## src/rtl/csa_limb_sequencer.sv

```systemverilog
`default_nettype none
// ============================================================================
// csa_limb_sequencer: adds two W*LIMBS-bit operands one limb per cycle on an
// external W-bit carry-select adder, rippling the carry between limbs.  Rev 1.0
// ============================================================================
module csa_limb_sequencer #(
  parameter int W     = 64,
  parameter int LIMBS = 4
) (
  input  logic                 clock,
  input  logic                 reset,
  input  logic                 in_valid,
  output logic                 in_ready,
  input  logic [W*LIMBS-1:0]   in_a,
  input  logic [W*LIMBS-1:0]   in_b,
  input  logic                 in_carry_in,
  output logic [W-1:0]         csa_a,
  output logic [W-1:0]         csa_b,
  output logic                 csa_carry_in,
  input  logic [W-1:0]         csa_s,
  input  logic                 csa_carry_out,
  output logic                 out_valid,
  input  logic                 out_ready,
  output logic [W*LIMBS-1:0]   out_sum,
  output logic                 out_carry_out,
  output logic                 busy
);

  localparam int IW = $clog2(LIMBS);
  localparam logic [IW-1:0] C_LAST = IW'(LIMBS - 1);

  typedef enum logic [1:0] {
    IDLE = 2'd0,
    RUN  = 2'd1,
    DONE = 2'd2
  } state_t;

  state_t                  r_state;
  state_t                  w_next;
  logic [LIMBS-1:0][W-1:0] r_a;
  logic [LIMBS-1:0][W-1:0] r_b;
  logic [LIMBS-1:0][W-1:0] r_sum;
  logic                    r_carry;
  logic [IW-1:0]           r_idx;
  logic                    w_accept;

  assign w_accept = in_valid && (r_state == IDLE);

  always_ff @(posedge clock) begin
    if (!reset) begin
      r_state <= IDLE;
    end else begin
      r_state <= w_next;
    end
  end

  always_comb begin
    w_next        = r_state;
    in_ready      = 1'b0;
    busy          = 1'b0;
    out_valid     = 1'b0;
    out_sum       = '0;
    out_carry_out = 1'b0;
    csa_a         = '0;
    csa_b         = '0;
    csa_carry_in  = 1'b0;
    case (r_state)
      IDLE: begin
        in_ready = 1'b1;
        if (in_valid) w_next = RUN;
      end
      RUN: begin
        busy         = 1'b1;
        csa_a        = r_a[r_idx];
        csa_b        = r_b[r_idx];
        csa_carry_in = r_carry;
        if (r_idx == C_LAST) w_next = DONE;
      end
      DONE: begin
        busy          = 1'b1;
        out_valid     = 1'b1;
        out_sum       = r_sum;
        out_carry_out = r_carry;
        if (out_ready) w_next = IDLE;
      end
      default: w_next = IDLE;
    endcase
  end

  // After the last limb the carry register holds the final carry out.
  always_ff @(posedge clock) begin
    if (!reset) begin
      r_a     <= '0;
      r_b     <= '0;
      r_sum   <= '0;
      r_carry <= 1'b0;
      r_idx   <= '0;
    end else begin
      if (w_accept) begin
        r_a     <= in_a;
        r_b     <= in_b;
        r_carry <= in_carry_in;
        r_idx   <= '0;
      end else if (r_state == RUN) begin
        r_sum[r_idx] <= csa_s;
        r_carry      <= csa_carry_out;
        if (r_idx != C_LAST) r_idx <= r_idx + IW'(1);
      end
    end
  end

endmodule
`default_nettype wire

```

## config.mk

```make
export PLATFORM = ihp-sg13g2
export DESIGN_NAME = csa_limb_sequencer
export DESIGN_NICKNAME = d
export VERILOG_FILES = /design/src/rtl/csa_limb_sequencer.sv
export SDC_FILE = /design/constraint.sdc
export NUM_CORES = 2
export LEC_CHECK = 0
export BUFFER_PORTS_ARGS = -buffer_cell sg13g2_buf_2
export CAP_MARGIN = 20
export CORE_ASPECT_RATIO = 0.75
export CORE_MARGIN = 30
export CORE_UTILIZATION = 50
export DETAILED_ROUTE_END_ITERATION = 10
export GPL_ROUTABILITY_DRIVEN = 0
export GPL_TIMING_DRIVEN = 0
export PLACE_DENSITY = 0.76
export SLEW_MARGIN = 20
export SYNTH_ARGS = -nofsm -noshare
export SYNTH_HDL_FRONTEND = slang
export SYNTH_SLANG_ARGS = --single-unit
```

## constraint.sdc

```tcl
create_clock -name clock -period 3.4 [get_ports clock]
set_clock_uncertainty 0.2 [all_clocks]
set_input_delay 0.34 -clock clock [delete_from_list [all_inputs] [get_ports clock]]
set_output_delay 0.34 -clock clock [all_outputs]
set_load 0.005 [all_outputs]
```

# Word level (Yosys, flattened, before mapping)
# Index checks and enable logic that the tools add are counted.
classes:
  n_addsub: 1
  n_lt_le_gt_ge: 2
  eq_ne: 7
  muxes: 21
  bitwise_logic: 2
  reduce_logical: 9
op_table:
  columns: ["cell", "count"]
  rows:
  - ["$mux 64", 5]
  - ["$bmux 64 s2", 2]
  - ["$bwmux 256", 1]
  - ["$mux 256", 1]
  - ["$demux 64 s2", 1]
  - ["$ne 2x2->1 const B", 4]
  - ["$mux 1", 7]
  - ["$mux 2", 3]
  - ["$pmux 2 s3", 1]
  - ["$eq 2x2->1 const B", 2]
  - ["$reduce_and 2->1", 2]
  - ["$reduce_or 2->1", 2]
  - ["$lt 2x3->1 const B", 1]
  - ["$reduce_and 3->1", 1]
  - ["$add 2x1->2 const B", 1]
  - ["$eq 2x1->1 const B", 1]
  - ["$ge 2x1->1 const B", 1]
  - ["$logic_and 1x1->1", 2]
  - ["$logic_not 2->1", 1]
  - ["$not 1->1", 2]
  - ["$reduce_bool 2->1", 1]
word_totals:
  regBits: 773
  input_bits: 582
  word_cells: 57

# Logic depth before layout (Yosys ltp)
depth:
  ltp_word: 5
  depth_mapped: 9
  ltp_nobuf: 4

# Worst setup path after synthesis
# No wires, ideal clock.
synth_timing:
  path_kind: "flip-flop to output port"
  start: "reg r_idx[0]"
  end: "out csa_a[0]"
  arrival_time_ns: 0.894
  path_slack_ns: 1.966
  path_stages_with_launch: 6
  path_buffers: 3
  cell_sequence: "dfrbpq_1 > buf_2 > buf_4 > buf_2 > mux4_1 > and2_1"
synth_between:
  elab_chain_cells: 3
synth_lines:
  columns: ["item", "line", "source"]
  rows:
  - ["start, declared", "44", "logic [IW-1:0] r_idx;"]
  - ["start signal, assigned", "107", "if (r_idx != C_LAST) r_idx <= r_idx + IW'(1);"]
  - ["$bmux 64 s2", "74", "csa_a = r_a[r_idx];"]
  - ["$mux 64 (not written as such)", "74", null]
  - ["$mux 64", "67", "case (r_state)"]
  - ["end, declared", "17", "output logic [W-1:0] csa_a,"]
# No other way between the ends. The select of a mux whose other input is x is not followed.

# Worst setup path in the final report
layout_timing:
  start: "reg r_state[0]"
  end: "out csa_b[24]"
layout_between:
  elab_chain_cells: 2
layout_lines:
  columns: ["item", "line", "source"]
  rows:
  - ["start, declared", "38", "state_t r_state;"]
  - ["start signal, assigned", "53", "r_state <= w_next;"]
  - ["$eq 2x1->1", "67", null]
  - ["$mux 64", "67", null]
  - ["end, declared", "18", "output logic [W-1:0] csa_b,"]
# No other way between the ends.

==> flow_summary.yaml <==
status:
  run_status: "finished, violations left"
  violations: "max-fanout violations"
layout:
  nFillCells: 5652
  diodes: 0
  fin_cells: 5857
  drive_gt1_share_pct: 21.6
  design_area_um2: 102000
  nets: 6425
  area_growth_pct: 43.7
timing:
  drv_fanout: 1
  drv_slew: 0
  rsz0062_at_grt: "no"
  tightest_slew_ns: 0.658
  relSlewSlack_pct: 73.7
  max_freq_mhz: 325
  finalHoldViolations: 0
  fin_ws_ns: 0.322
  setup_viol: 0
  hold_ws_ns: 0.0711
  fin_crit_sh_pct: 90.5
  min_period_ns: 3.08
  final.setup.tns_ns: 0
floorplanning:
  die_w_um: 495
  die_area_um2: 191000
  fp.dieH_um: 386
  io_pins: 971
  core.rowCount: 86
  tap_cells: 0
  core_um2: 141000
  start_util_pct: 50.3
logic_synthesis:
  syn_inst: 3187
  synth.cell_area_um2: 71000
  synth_seq_cells: 773
  synth_area_per_cell_um2: 22.3
  synth_xor_area_share_pct: 0
  synth_cell_types: 24
  muxShareOfSynthArea_pct: 23.2
  synth_warnings: 1
  synth_comb_area_leader: "multiplexers"
  seq_area_frac_synth_pct: 53.4
  synth_compound_area_share_pct: 1.73
  synth_simple_gate_area_share_pct: 15.6
power:
  p_leak_nw: 3430
  power_density_nw_per_um2: 237
  ir_drop_uv: 5390
placement:
  numPortBuffers: 969
  dp_worst_setup_slack_ns: 0.387
  post_dp_cell_area_um2: 87200
  dp_hpwl_mm: 190
  place_inst: 5185
setup_path:
  timing_worst_setup_path_type: "reg -> out"
  cp_data_arrival_time_ns: 2.54
  r2r_slack_ns: 0.58
  start_kind: "flop"
  path_max_fanout: 8
  end_kind: "output pin"
  worstPathRequired_ns: 2.86
hold_path:
  min_path_type: "in -> reg"
global_routing:
  grt_pass1_vias: 35474
  gr-total-overflow: 0
  grt_max_degree: 17
  grt_pass1_wl_mm: 338
  track_usage_pct: 16.4
  antenna_found_initial: 1
routing:
  antenna_left: 0
  dr_wl_metal3_mm: 116
  routed_wl_mm: 252
  drt_first_iter_violations: 2413
  wl_metal2_mm: 121
  drc: 0
  wire_per_inst_um: 43.0
  detailedRoute.firstPassIterationCount: 5
  wl_metal4_mm: 14.5
  vias_per_cell: 5.85
  routed-via-count: 34275
clocking:
  cts_resized: 0
  numCtsBuffers: 114
  h-tree-depth: 4
  clk_path_buf_depth: 3
  cts_tree: "built"
  clkLatencyLatePin_ns: 0.36
  cts_root_buf: "buf_16"
  cts_num_sinks: 773
  path_clk_slew_ns: 0.03
run:
  maxCapViolCount: 0
[worst max-delay path, stage by stage (launching register included)]
cell and delay (ns):
dfrbpq_1 0.19, buf_8 0.08, nor2b_2 0.11, buf_8 0.10, buf_1 0.31, buf_2 0.21, buf_1 0.33, buf_1 0.25
buf_1 0.29, and2_1 0.18, buf_2 0.11
[power by group]
group	internal (mW)	switching, mW	total (mW)
combinational	1.51	1.12	2.63
clock	5.52	2.98	8.51
sequential	12.9	0.180	13.0
total	19.9	4.29	24.2
[flip-flops by register name, summed over array words and instances (netlist names)]
name,cells
r_a,256
r_b,256
r_carry,1
r_idx,2
r_state,2
r_sum,256
[placed cells by master (no fill, tap or decap)]
master,n
buf_4,31
buf_1,366
and3_1,1
dfrbpq_1,773
buf_16,161
nor2b_2,1
nand3_1,128
nand3b_1,2
dlygate4sd3_1,542
and2_1,1028
a221oi_1,1
buf_8,46
mux4_1,128
nor2_1,3
nor2_2,1
nand2b_1,2
nor2b_1,2
nand2_1,66
buf_2,1025
o21ai_1,131
inv_1,2
mux2_1,640
a21oi_1,3
tiehi,773
or3_1,1
[repair_timing]
| item | 4_1_cts | 5_1_grt |
|---|---|---|
| hold endpoints to repair | 679 | 6 |
| setup buffers | 0 | 0 |
| hold buffers | 536 | 6 |
[cell families (layout without fill, tap and decap cells)]
family          Yosys count  in the layout
compound gates          135            135
buf+inv                 275           2173
flops                   773            773
mux                     768            768
other cells               1            773
simple gates           1235           1235
[Yosys cell counts]
cell	instances	area share (%)
a21oi_1	3	0.038
a221oi_1	1	0.020
and2_1	1028	13
and3_1	1	0.018
buf_1	109	1.1
buf_16	32	2.0
buf_2	56	0.72
buf_4	31	0.63
buf_8	45	1.5
dfrbpq_1	773	53
inv_1	2	0.015
mux2_1	640	16
mux4_1	128	6.9
nand2_1	66	0.67
nand2b_1	2	0.026
nand3_1	128	1.6
nand3b_1	2	0.036
nor2_1	3	0.031
nor2_2	1	0.015
nor2b_1	2	0.026
nor2b_2	1	0.018
o21ai_1	131	1.7
or3_1	1	0.018
tiehi	1	0.010
[worst paths after layout]
kind / from / to / depth (start not counted)
max: r_state[0]$_SDFFE_PN0P_ / csa_b[24] / 10
min: csa_s[59] / r_sum[251]$_SDFFE_PN0P_ / 3
max reg2reg: r_state[0]$_SDFFE_PN0P_ / r_sum[247]$_SDFFE_PN0P_ / 12
min reg2reg: r_sum[114]$_SDFFE_PN0P_ / r_sum[114]$_SDFFE_PN0P_ / 2
[metrics by stage]
| step | utilization [%] | total power, mW |
|---|---|---|
| final | 72.2 | 24.2 |
| after global routing | 72.2 | 24.6 |
| after CTS | 72.1 | 23.9 |
| after detailed placement | 61.8 | 15.2 |
| after global placement | 60.4 | 15.1 |
| after floorplan | - | 14.4 |
[final cells by class]
cell class / instances / area [um^2] / area share, %
Multi-Input combinational cell: 2138 / 28800 / 28.3
Clock buffer: 130 / 5880 / 5.76
Tie cell: 773 / 5610 / 5.50
Timing Repair Buffer: 1768 / 19500 / 19.1
Buffer: 273 / 4260 / 4.18
Inverter: 2 / 10.9 / 0.0107
Sequential cell: 773 / 37900 / 37.1
[routing by layer]
| metal | vias up | global-route usage, % | part of all wire [%] |
|---|---|---|---|
| Metal5 | - | 0.0477 | 0.19 |
| Metal1 | 16179 | - | - |
| Metal3 | 1571 | 27.4 | 46 |
| Metal2 | 16484 | 37.9 | 48 |
| Metal4 | 41 | 1.21 | 5.7 |
Power figures use the tool's default switching activity.
